<file path="src/rtl/mealy_table_ctrl.sv">
// mealy_table_ctrl: runs any Mealy machine of up to 2^STATE_W states from a writable transition table
module mealy_table_ctrl #(
    parameter int STATE_W    = 3,
    parameter int IN_W       = 2,
    parameter int NUM_STATES = 3,
    parameter int CNT_W      = 16
) (
    input  logic               clk,
    input  logic               reset,
    input  logic               cfg_we,
    input  logic [STATE_W-1:0] cfg_state,
    input  logic [IN_W-1:0]    cfg_sym,
    input  logic [STATE_W-1:0] cfg_next,
    input  logic               cfg_out,
    input  logic [STATE_W-1:0] init_state,
    input  logic               start,
    input  logic               stop,
    input  logic               sym_valid,
    input  logic [IN_W-1:0]    sym,
    output logic               sym_ready,
    output logic [STATE_W-1:0] state,
    output logic               out,
    output logic               out_valid,
    output logic               busy,
    output logic               fault,
    output logic [CNT_W-1:0]   step_cnt
);
    localparam int DEPTH = 1 << (STATE_W + IN_W);
    localparam logic [STATE_W:0] NUM_S = (STATE_W + 1)'(NUM_STATES);

    typedef enum logic [1:0] {IDLE, RUN, FAULT} ctrl_t;

    ctrl_t                             ctrl_q, ctrl_d;
    logic [DEPTH-1:0][STATE_W-1:0]     tbl_next_q, tbl_next_d;
    logic [DEPTH-1:0]                  tbl_out_q, tbl_out_d;
    logic [DEPTH-1:0]                  tbl_wr_q, tbl_wr_d;
    logic [STATE_W-1:0]                state_q, state_d;
    logic                              out_q, out_d;
    logic                              out_valid_q, out_valid_d;
    logic [CNT_W-1:0]                  cnt_q, cnt_d;
    logic [STATE_W+IN_W-1:0]           cfg_idx, step_idx;

    function automatic logic legal(input logic [STATE_W-1:0] s);
        return {1'b0, s} < NUM_S;
    endfunction

    assign cfg_idx   = {cfg_state, cfg_sym};
    assign step_idx  = {state_q, sym};
    assign sym_ready = (ctrl_q == RUN) && !stop;
    assign busy      = ctrl_q == RUN;
    assign fault     = ctrl_q == FAULT;
    assign state     = state_q;
    assign out       = out_q;
    assign out_valid = out_valid_q;
    assign step_cnt  = cnt_q;

    always_comb begin
        ctrl_d      = ctrl_q;
        tbl_next_d  = tbl_next_q;
        tbl_out_d   = tbl_out_q;
        tbl_wr_d    = tbl_wr_q;
        state_d     = state_q;
        out_d       = out_q;
        out_valid_d = 1'b0;
        cnt_d       = cnt_q;
        if (ctrl_q == IDLE && cfg_we && legal(cfg_state) && legal(cfg_next)) begin
            tbl_next_d[cfg_idx] = cfg_next;
            tbl_out_d[cfg_idx]  = cfg_out;
            tbl_wr_d[cfg_idx]   = 1'b1;
        end
        if (ctrl_q == RUN) begin
            if (stop) begin
                ctrl_d = IDLE;
            end else if (sym_valid) begin
                // an unwritten entry means the loaded machine is incomplete
                if (tbl_wr_q[step_idx]) begin
                    state_d     = tbl_next_q[step_idx];
                    out_d       = tbl_out_q[step_idx];
                    out_valid_d = 1'b1;
                    cnt_d       = &cnt_q ? cnt_q : cnt_q + 1'b1;
                end else begin
                    ctrl_d = FAULT;
                end
            end
        end else if (start) begin
            if (legal(init_state)) begin
                ctrl_d  = RUN;
                state_d = init_state;
                out_d   = 1'b0;
                cnt_d   = '0;
            end else begin
                ctrl_d = FAULT;
            end
        end else if (stop) begin
            ctrl_d = IDLE;
        end
    end

    always_ff @(posedge clk) begin
        if (reset) begin
            ctrl_q      <= IDLE;
            tbl_next_q  <= '0;
            tbl_out_q   <= '0;
            tbl_wr_q    <= '0;
            state_q     <= '0;
            out_q       <= 1'b0;
            out_valid_q <= 1'b0;
            cnt_q       <= '0;
        end else begin
            ctrl_q      <= ctrl_d;
            tbl_next_q  <= tbl_next_d;
            tbl_out_q   <= tbl_out_d;
            tbl_wr_q    <= tbl_wr_d;
            state_q     <= state_d;
            out_q       <= out_d;
            out_valid_q <= out_valid_d;
            cnt_q       <= cnt_d;
        end
    end
endmodule

</file>
<file path="config.mk">
export PLATFORM = ihp-sg13g2
export DESIGN_NAME = mealy_table_ctrl
export DESIGN_NICKNAME = d
export VERILOG_FILES = /design/src/rtl/mealy_table_ctrl.sv
export SDC_FILE = /design/constraint.sdc
export NUM_CORES = 1
export LEC_CHECK = 0
export ABC_AREA = 1
export BUFFER_PORTS_ARGS = -buffer_cell sg13g2_buf_4
export CORE_ASPECT_RATIO = 1.75
export CORE_MARGIN = 17
export CORE_UTILIZATION = 35
export CTS_BUF_LIST = sg13g2_buf_16
export CTS_CLUSTER_DIAMETER = 80
export CTS_CLUSTER_SIZE = 8
export DETAILED_ROUTE_END_ITERATION = 7
export PLACE_DENSITY = 0.62
export SLEW_MARGIN = 5
export SYNTH_ARGS = -nofsm -noshare
export SYNTH_HDL_FRONTEND = slang
export SYNTH_SLANG_ARGS = --single-unit
</file>
<file path="constraint.sdc">
create_clock -name clk -period 1.9 [get_ports clk]
set_input_delay 0.19 -clock clk [delete_from_list [all_inputs] [get_ports clk]]
set_output_delay 0.19 -clock clk [all_outputs]
set_load 0.005 [all_outputs]
</file>
==> results.yml, run 1 <==
outcome:
  outcome: "finished with violations"
  violations: "max-fanout violations"
routing:
  first_iter_violations: 221
  drt-metal2-wl_mm: 11.04
  avgViaCountPerCell: 5.541
  num_vias: 4549
  wl_metal4_microns: 549
  drt-wirelength-per-cell_microns: 22.60
  drt_wl_total_mm: 18.55
  drc: 0
  dr.pass1.iters: 5
  wl_metal3_mm: 6.953
  postRouteAntennaNets: 0
synthesis:
  synth_area_per_cell_sq_um: 14.95
  synth_cell_type_count: 30
  synthTopCellsByArea: "dfrbpq_1 (54%), a21oi_1 (9.2%), o21ai_1 (6.2%), nor2_1 (5.4%), nand2_1 (5.0%)"
  synth_commonest_cells: "dfrbpq_1 (103), a21oi_1 (95), inv_1 (79)"
  synth_top_cell_area_share_pct: 54.01
  yosys_warnings: 1
  ys_ff_latch: 103
  post_synth_instance_area_sq_mm: 0.009342
  yosysMostFrequentCell: "dfrbpq_1"
  synthDominantAreaCellType: "dfrbpq_1"
  yosysSeqAreaShare_pct: 54.01
  synth-main-ff-cell: "dfrbpq_1"
  syn_inst: 625
clock_network:
  cts_resized: 0
  htreeDepth: 4
  cts_buffer_depth: 2
  clockRootBuffer: "buf_16"
  numCtsBuffers: 17
  clock-sinks: 103
  insertion_delay_ns: 0.22
  clk_pin_slew_ns: 0.03
  cts_tree: "built"
critical_path:
  crit_path_frequent_cell: "nand2_2"
  required_ns: 2.00
  worstSetupEndpointType: "flip-flop"
  cp_slowest_cell: "dfrbpq_1"
  critical_path.top_delay_family: "simple AND/OR/NAND/NOR gates"
  start_kind: "flip-flop"
  max_stage_delay_ns: 0.24
  crit_fanout: 8
  worstSetupPathType: "flip-flop to flip-flop"
  worstPathArrival_ns: 1.79
  cp_num_buf_inv: 2
  path_cells: "nand2_2 > nor3_2 > nand4_1 > nor3_2 > nand4_1 > buf_2 > nor2_2 > nand2_2 > nand2_2 > buf_1 > nor2_1 > a21oi_1 > nor2_1"
global_route:
  grt_pass1_vias: 4444
  track_usage_pct: 6.701
  grt_max_degree: 17
  grt_pass1_wl_mm: 29.40
  gr-total-overflow: 0
  antenna_found_initial: 0
power:
  ir_drop_uv: 16420
  power_mw: 5.190
  p_leak_nw: 940.1
  powerDensity_mw_per_mm2: 445.3
timing:
  relSlewSlack_pct: 84.53
  drv_slew: 0
  drv_fanout: 1
  period_share_pct: 88.94
  setup_ws_ns: 0.2101
  tightest_slew_ns: 0.3878
  period_needed_ns: 1.690
  fin_worst_skew_ns: 0.007348
  rsz0062_at_grt: "no"
  tns_ns: 0
  hold_viol_final: 0
  max_freq_ghz: 0.5917
  setup_viol: 0
die:
  io_pins: 44
  start_util_pct: 35.92
  die_y_microns: 250.1
  num_rows: 56
  chipWidth_microns: 157.5
  core_sq_mm: 0.02601
  tap_cells: 0
  die_area_sq_mm: 0.03940
final_layout:
  final_area_sq_mm: 0.01166
  drive_above_1_share_pct: 8.770
  num-nets-final: 834
  insertedDiodeCount: 0
  syn2layout_area_growth_pct: 24.76
place:
  gp_congestion: 0.4886
  port_buffers: 43
  place_area_sq_mm: 0.01082
  hpwlAfterDp_mm: 14.64
  dp_slack_ns: 0.1973
hold_path:
  min_path_type: "primary input to flip-flop"
job:
  maxCapViolCount: 0
## power by group
part	switching (mW)	internal, mW
Combinational	0.174	0.0867
Sequential	0.00997	2.96
Clock	0.656	1.31
Total	0.841	4.35
## worst paths after layout
path	depth (start not counted)	slack, ns	from	to
worst max register to register	13	0.21	step_cnt[0]	step_cnt[3]
worst min register to register	2	0.27	tbl_wr_q[22]	tbl_wr_q[22]
worst min-delay path	3	0.17	sym_valid	out_valid
worst max-delay path	13	0.21	step_cnt[0]	step_cnt[3]
## per-layer routing
| metal | vias to the layer above | GRT usage, % | part of all wire (%) |
|---|---|---|---|
| Metal1 | 2420 | - | - |
| Metal2 | 2010 | 18.68 | 60 |
| Metal3 | 117 | 8.937 | 37 |
| Metal4 | 2 | 0.1575 | 3.0 |
| Metal5 | - | 0 | 0.032 |
## registers in the layout, summed over array words and instances (netlist names)
register and cells:
tbl_next_q 36, state 3, ctrl_q 2, out_valid 1, tbl_wr_q 32, tbl_out_q 12
step_cnt 16, out 1
## placed cells by master (no fill, tap or decap), types with 29 or more instances in the layout
cell type and n:
buf_4 43, a21oi_1 95, nor2_1 70, buf_1 56, tiehi 103, nand3_1 33
nor3_1 29, dfrbpq_1 103, o21ai_1 64, nand2_1 64, inv_1 88
## repair_timing
item,CTS,global route
hold buffers,0,0
endpoints found under the setup margin,0,10
setup buffers,0,2
## logic make-up (layout without fill, tap and decap cells)
| group | after synthesis | in the layout | share of synthesized area [%] |
|---|---|---|---|
| and+or+nand+nor | 236 | 236 | 20.90 |
| AOI/OAI and AO/OA | 169 | 169 | 16.76 |
| buffers and inverters | 115 | 209 | 8.060 |
| DFF | 103 | 103 | 54.01 |
| other | 1 | 103 | 0.07769 |
| muxes | 1 | 1 | 0.1942 |
## final cells by class
cell class                      count  area, sq um
Timing Repair Buffer              102         1058
Inverter                           81        448.2
Clock inverter                      9        48.99
Multi-Input combinational cell    406         3536
Fill cell                        1635        14360
Sequential cell                   103         5046
Clock buffer                       17        771.1
Tie cell                          103        747.5
## worst reg2reg max path: cells and delay by family, from the launching register on
family / cells / stage delay [ns]
AO/OA/AOI/OAI: 1 / 0.07
buffers and inverters: 2 / 0.27
flip-flops: 1 / 0.24
AND/OR/NAND/NOR: 10 / 0.98
## metrics by stage
stage / std cells / utilization (%) / hold slack, ns
3_3_place_gp: 793 / 41.59 / 0.2618
3_5_place_dp: 793 / 41.59 / 0.2613
2_1_floorplan: 727 / - / 0.2486
5_1_grt: 821 / 44.81 / 0.1385
4_1_cts: 819 / 44.75 / 0.1416
6_report: 821 / 44.81 / 0.1671
(Power assumes the default switching activity.)
==> run 2: changes to the inputs <==
Clock period 1.9 ns to 1.95 ns, I/O delays scaled along.
==> run 2 against run 1 <==
The run still ends with max-fanout violations unresolved. Die area did not move. Via count fell by 0.70%. First-iteration DRC count rose by 24%. Combinational power fell by 3%. Clock-buffer cell count did not move. Register-to-register slack improved by 0.05 ns. Flip-flop and latch count did not move. Critical endpoint is now step_cnt[4]. Largest cell class unchanged.
==> results.yml, run 2 (synthesis gave the netlist of run 1 again) <==
die:
  tap_cells: 0
  die_y_microns: 250.1
  core_sq_mm: 0.02601
  start_util_pct: 35.92
  die_area_sq_mm: 0.03940
  num_rows: 56
  chipWidth_microns: 157.5
  io_pins: 44
power:
  power.internal_mw: 4.239
  pwr-share-comb_pct: 5.0
  sequentialPowerShare_pct: 57.2
  power.switching_uw: 817.3
  pwr-share-clk_pct: 37.8
  powerDensity_mw_per_mm2: 433.4
  power_mw: 5.057
  p_leak_nw: 939.6
  ir_drop_uv: 11270
  switching_share_pct: 16.16
clock_network:
  clk_pin_slew_ns: 0.03
  numCtsBuffers: 17
  hold_buffers: 0
  htreeDepth: 4
  clockRootBuffer: "buf_16"
  cts_buffer_depth: 2
  insertion_delay_ns: 0.22
  cts_tree: "built"
  clock-sinks: 103
timing:
  fin_worst_skew_ns: 0.01029
  drv_fanout: 1
  tightest_slew_ns: 0.3866
  rsz0062_at_grt: "no"
  period_needed_ns: 1.691
  setup_viol: 0
  drv_slew: 0
  tns_ns: 0
  setup_ws_ns: 0.2589
  relSlewSlack_pct: 84.58
  hold_viol_final: 0
  period_share_pct: 86.72
  max_freq_ghz: 0.5913
global_route:
  track_usage_pct: 6.640
  metal3_usage_pct: 8.621
  antenna_found_initial: 0
  busiest_layer: "Metal2"
  grt_util_metal2_pct: 18.80
  grt_max_degree: 17
  grt_pass1_wl_mm: 29.32
  grt_pass1_vias: 4531
  use_metal4_pct: 0.1687
  gr-total-overflow: 0
critical_path:
  r2r_slack_ns: 0.26
  worstSetupPathType: "flip-flop to flip-flop"
  cp_slowest_cell: "dfrbpq_1"
  startpoint: "step_cnt[0]"
  path_cells: "nand2_2 > nor3_2 > nand4_1 > buf_2 > nor3_2 > nand4_1 > nor2_2 > nand2_2 > nand2_2 > buf_1 > nor2_1 > a21oi_1 > nor2_1"
  reg2regPathDepth: 13
  reg2reg_to: "step_cnt[4]"
  crit_path_frequent_cell: "nand2_2"
  worstSetupEndpointType: "flip-flop"
  max_stage_delay_ns: 0.23
  crit_fanout: 8
  worstPathArrival_ns: 1.79
  reg2reg_from: "step_cnt[0]"
  start_kind: "flip-flop"
  required_ns: 2.05
hold_path:
  hold_depth: 3
  min_path_type: "primary input to flip-flop"
  min_from: "sym_valid"
  hold_path_end: "out_valid"
place:
  hpwlAfterDp_mm: 14.40
  port_buffers: 43
  gp_congestion: 0.4836
  dp_slack_ns: 0.1752
routing:
  num_vias: 4517
  dr.pass1.iters: 4
  avgViaCountPerCell: 5.509
  postRouteAntennaNets: 0
  drt-wirelength-per-cell_microns: 22.49
  drc: 0
  first_iter_violations: 275
  drt_wl_total_mm: 18.44
final_layout:
  syn2layout_area_growth_pct: 24.90
  final_cell_mix: "dfrbpq_1 (103), tiehi (103), a21oi_1 (95), inv_1 (88), nor2_1 (70)"
  drive_above_1_share_pct: 9.146
  num-nets-final: 833
  insertedDiodeCount: 0
  utilization_pct: 44.86
  fillCellCount: 1633
  top_register: "tbl_next_q"
  largest_reg_flops: 36
job:
  maxCapViolCount: 0
outcome:
  violations: "max-fanout violations"
  outcome: "finished with violations"
==> run 2: power groups by stage <==
| stage | clock, mW | combinational, mW | sequential, mW |
|---|---|---|---|
| after global routing | 2.03 | 0.287 | 2.89 |
| after detailed placement | 0 | 0.251 | 2.92 |
| after global placement | 0 | 0.251 | 2.92 |
| after floorplan | 0 | 0.159 | 2.91 |
| after CTS | 1.95 | 0.253 | 2.89 |
| final | 1.91 | 0.254 | 2.89 |
==> run 2: cell type report <==
class	count	area (sq um)	share of cell area [%]
inverter	81	448.2	3.841
timing repair buffer	101	1071	9.174
tie	103	747.5	6.406
clock inverter	9	48.99	0.4198
clock buffer	17	771.1	6.609
sequential	103	5046	43.24
multi-input combinational	406	3536	30.31
==> run 2: critical path: cells and delay by family, from the launching register on <==
family | cells | cell delay (ns)
buffers and inverters | 2 | 0.27
AOI/OAI and AO/OA | 1 | 0.07
and+or+nand+nor | 10 | 0.99
DFF | 1 | 0.23
==> run 2: how the worst max path moves through the flow <==
| stage | endpoint | slack, ns |
|---|---|---|
| 2_1_floorplan | step_cnt[1] | 0.51 |
| 3_3_place_gp | step_cnt[2] | 0.17 |
| 3_5_place_dp | step_cnt[2] | 0.18 |
| 4_1_cts | step_cnt[2] | 0.17 |
| 5_1_grt | step_cnt[4] | 0.05 |
| 6_report | step_cnt[4] | 0.26 |
==> run 2: repair_timing <==
action,CTS,global route
resized for setup,0,0
setup buffers,0,2
endpoints found under the setup margin,0,11
==> run 2: metrics by stage <==
stage          hold WS, ns  instances  instance area [sq um]
6_report            0.1911        820                  11670
5_1_grt             0.1603        820                  11670
4_1_cts             0.1683        818                  11650
3_5_place_dp        0.2632        792                  10830
3_3_place_gp        0.2607        792                  10830
2_1_floorplan       0.2486        727                  10080
==> run 2: routing by layer <==
| layer | wire length [microns] | share of wire (%) |
|---|---|---|
| Metal2 | 11100 | 60 |
| Metal3 | 6734 | 37 |
| Metal4 | 601 | 3.3 |
| Metal5 | 0 | 0 |
==> run 3: changes to the inputs <==
Settings changed: CORE_ASPECT_RATIO 1.75 to unset, CTS_BUF_LIST sg13g2_buf_16 to sg13g2_buf_4, CTS_CLUSTER_SIZE 8 to 4.
==> run 3 against run 2 <==
The run still ends with max-fanout violations unresolved. Via count down 2.1%. Worst hold slack got worse by 0.14 ns. Clock power down 59%. Final cell count down 0.85%. Sequential share of layout area grew 2.2 points. Global-route usage fell by 0.48 points. Power decreased by 23%. First-iteration DRC count down 29%. Non-clock buffer count is 7 lower. Fmax shrank 2.4%. Core utilization fell by 1.9 points. Flip-flop and latch count is the same. Highest routed layer unchanged.
==> results.yml, run 3 (synthesis gave the netlist of run 1 again) <==
outcome:
  outcome: "finished with violations"
  violations: "max-fanout violations"
critical_path:
  critical_path.top_delay_family: "simple AND/OR/NAND/NOR gates"
  worstPathArrival_ns: 1.91
  start_kind: "flip-flop"
  worstSetupEndpointType: "flip-flop"
  crit_fanout: 8
  cp_slowest_cell: "dfrbpq_1"
  required_ns: 2.13
  max_stage_delay_ns: 0.25
  path_cells: "nand2_2 > nor3_2 > nand4_1 > buf_4 > nor3_2 > nand4_1 > buf_4 > nor2_2 > nand2_2 > nand2_2 > buf_1 > nor2_1 > a21oi_1 > nor2_1"
  worstSetupPathType: "flip-flop to flip-flop"
  crit_path_frequent_cell: "nand2_2"
  cp_num_buf_inv: 3
routing:
  drt_wl_total_mm: 17.32
  num_vias: 4423
  postRouteAntennaNets: 0
  drc: 0
  dr.pass1.iters: 4
  drt-wirelength-per-cell_microns: 21.31
  avgViaCountPerCell: 5.440
  first_iter_violations: 194
place:
  dp_slack_ns: 0.1366
  gp_congestion: 0.4824
  hpwlAfterDp_mm: 13.71
  port_buffers: 43
power:
  pwr-share-clk_pct: 20.3
  power.switching_uw: 630.7
  ir_drop_uv: 3013
  power.internal_mw: 3.279
  pwr-share-comb_pct: 6.3
  powerDensity_mw_per_mm2: 352.6
  sequentialPowerShare_pct: 73.4
  p_leak_nw: 950.0
  switching_share_pct: 16.13
final_layout:
  top_register: "tbl_next_q"
  syn2layout_area_growth_pct: 18.72
  final_cell_mix: "dfrbpq_1 (103), tiehi (103), a21oi_1 (95), inv_1 (88), nor2_1 (70)"
  largest_reg_flops: 36
  insertedDiodeCount: 0
  drive_above_1_share_pct: 9.348
  num-nets-final: 826
timing:
  setup_viol: 0
  tns_ns: 0
  drv_fanout: 1
  period_needed_ns: 1.732
  period_share_pct: 88.81
  rsz0062_at_grt: "no"
  max_freq_ghz: 0.5774
  drv_slew: 0
  hold_viol_final: 0
  relSlewSlack_pct: 81.44
  setup_ws_ns: 0.2181
  fin_worst_skew_ns: 0.008178
  tightest_slew_ns: 0.4653
global_route:
  track_usage_pct: 6.163
  grt_util_metal2_pct: 14.80
  metal3_usage_pct: 10.32
  grt_pass1_vias: 4597
  use_metal4_pct: 0
  grt_max_degree: 17
  gr-total-overflow: 0
  busiest_layer: "Metal2"
  grt_pass1_wl_mm: 28.08
  antenna_found_initial: 0
die:
  start_util_pct: 36.16
  chipWidth_microns: 197.4
  die_area_sq_mm: 0.03896
  num_rows: 42
  core_sq_mm: 0.02583
  io_pins: 44
  tap_cells: 0
  die_y_microns: 197.4
job:
  maxCapViolCount: 0
clock_network:
  cts_tree: "built"
  clock-sinks: 103
  cts_buffer_depth: 2
  clockRootBuffer: "buf_4"
  htreeDepth: 4
  insertion_delay_ns: 0.30
  cts_resized: 0
  numCtsBuffers: 17
  clk_pin_slew_ns: 0.05
hold_path:
  min_path_type: "primary input to flip-flop"
run 3: worst register-to-register path: cells and delay by family, from the launching register on:
family,cells,stage delay [ns]
compound gates,1,0.06
buf+inv,3,0.38
simple gates,10,0.92
flops,1,0.25
run 3: power groups by stage:
| stage | Clock, mW | Sequential (mW) | Combinational [mW] |
|---|---|---|---|
| detailed placement | 0 | 2.92 | 0.245 |
| finish | 0.792 | 2.87 | 0.246 |
| global route | 0.905 | 2.87 | 0.279 |
| global placement | 0 | 2.92 | 0.245 |
| floorplan | 0 | 2.91 | 0.159 |
| CTS | 0.829 | 2.87 | 0.246 |
run 3: area by class of cell:
cell class | instances | area [sq um]
inverter | 81 | 448.2
clock buffer | 17 | 246.8
clock inverter | 9 | 48.99
tie | 103 | 747.5
fill | 1643 | 14740
timing repair buffer | 94 | 1018
sequential | 103 | 5046
multi-input combinational | 406 | 3536
run 3: path summary, 6_finish.rpt:
check                     from      endpoint  slack (ns)  cells past startpoint
setup / recovery   step_cnt[0]   step_cnt[4]        0.22                     14
setup reg to reg   step_cnt[0]   step_cnt[4]        0.22                     14
hold / removal           reset      state[1]        0.05                      2
hold reg to reg   tbl_wr_q[15]  tbl_wr_q[15]        0.28                      2
run 3: stage by stage:
step	power [mW]	hold WS, ns	std cells	instance area, sq um	util [%]
3_3_place_gp	3.160	0.2584	785	10770	41.68
5_1_grt	4.051	0.003260	813	11090	42.93
4_1_cts	3.945	0.02574	811	11060	42.82
6_report	3.911	0.04777	813	11090	42.93
2_1_floorplan	3.070	0.2486	727	10080	-
3_5_place_dp	3.161	0.2625	785	10770	41.68
run 3: repair_timing:
| action | CTS | global route |
|---|---|---|
| setup buffers | 0 | 2 |
| hold buffers | 0 | 0 |
| endpoints found under the setup margin | 0 | 8 |
run 3: layer usage:
layer | routed length (microns) | vias to the layer above
Metal1 | - | 2400
Metal2 | 9221 | 1971
Metal3 | 7890 | 52
Metal4 | 210 | 0
Metal5 | 0 | -
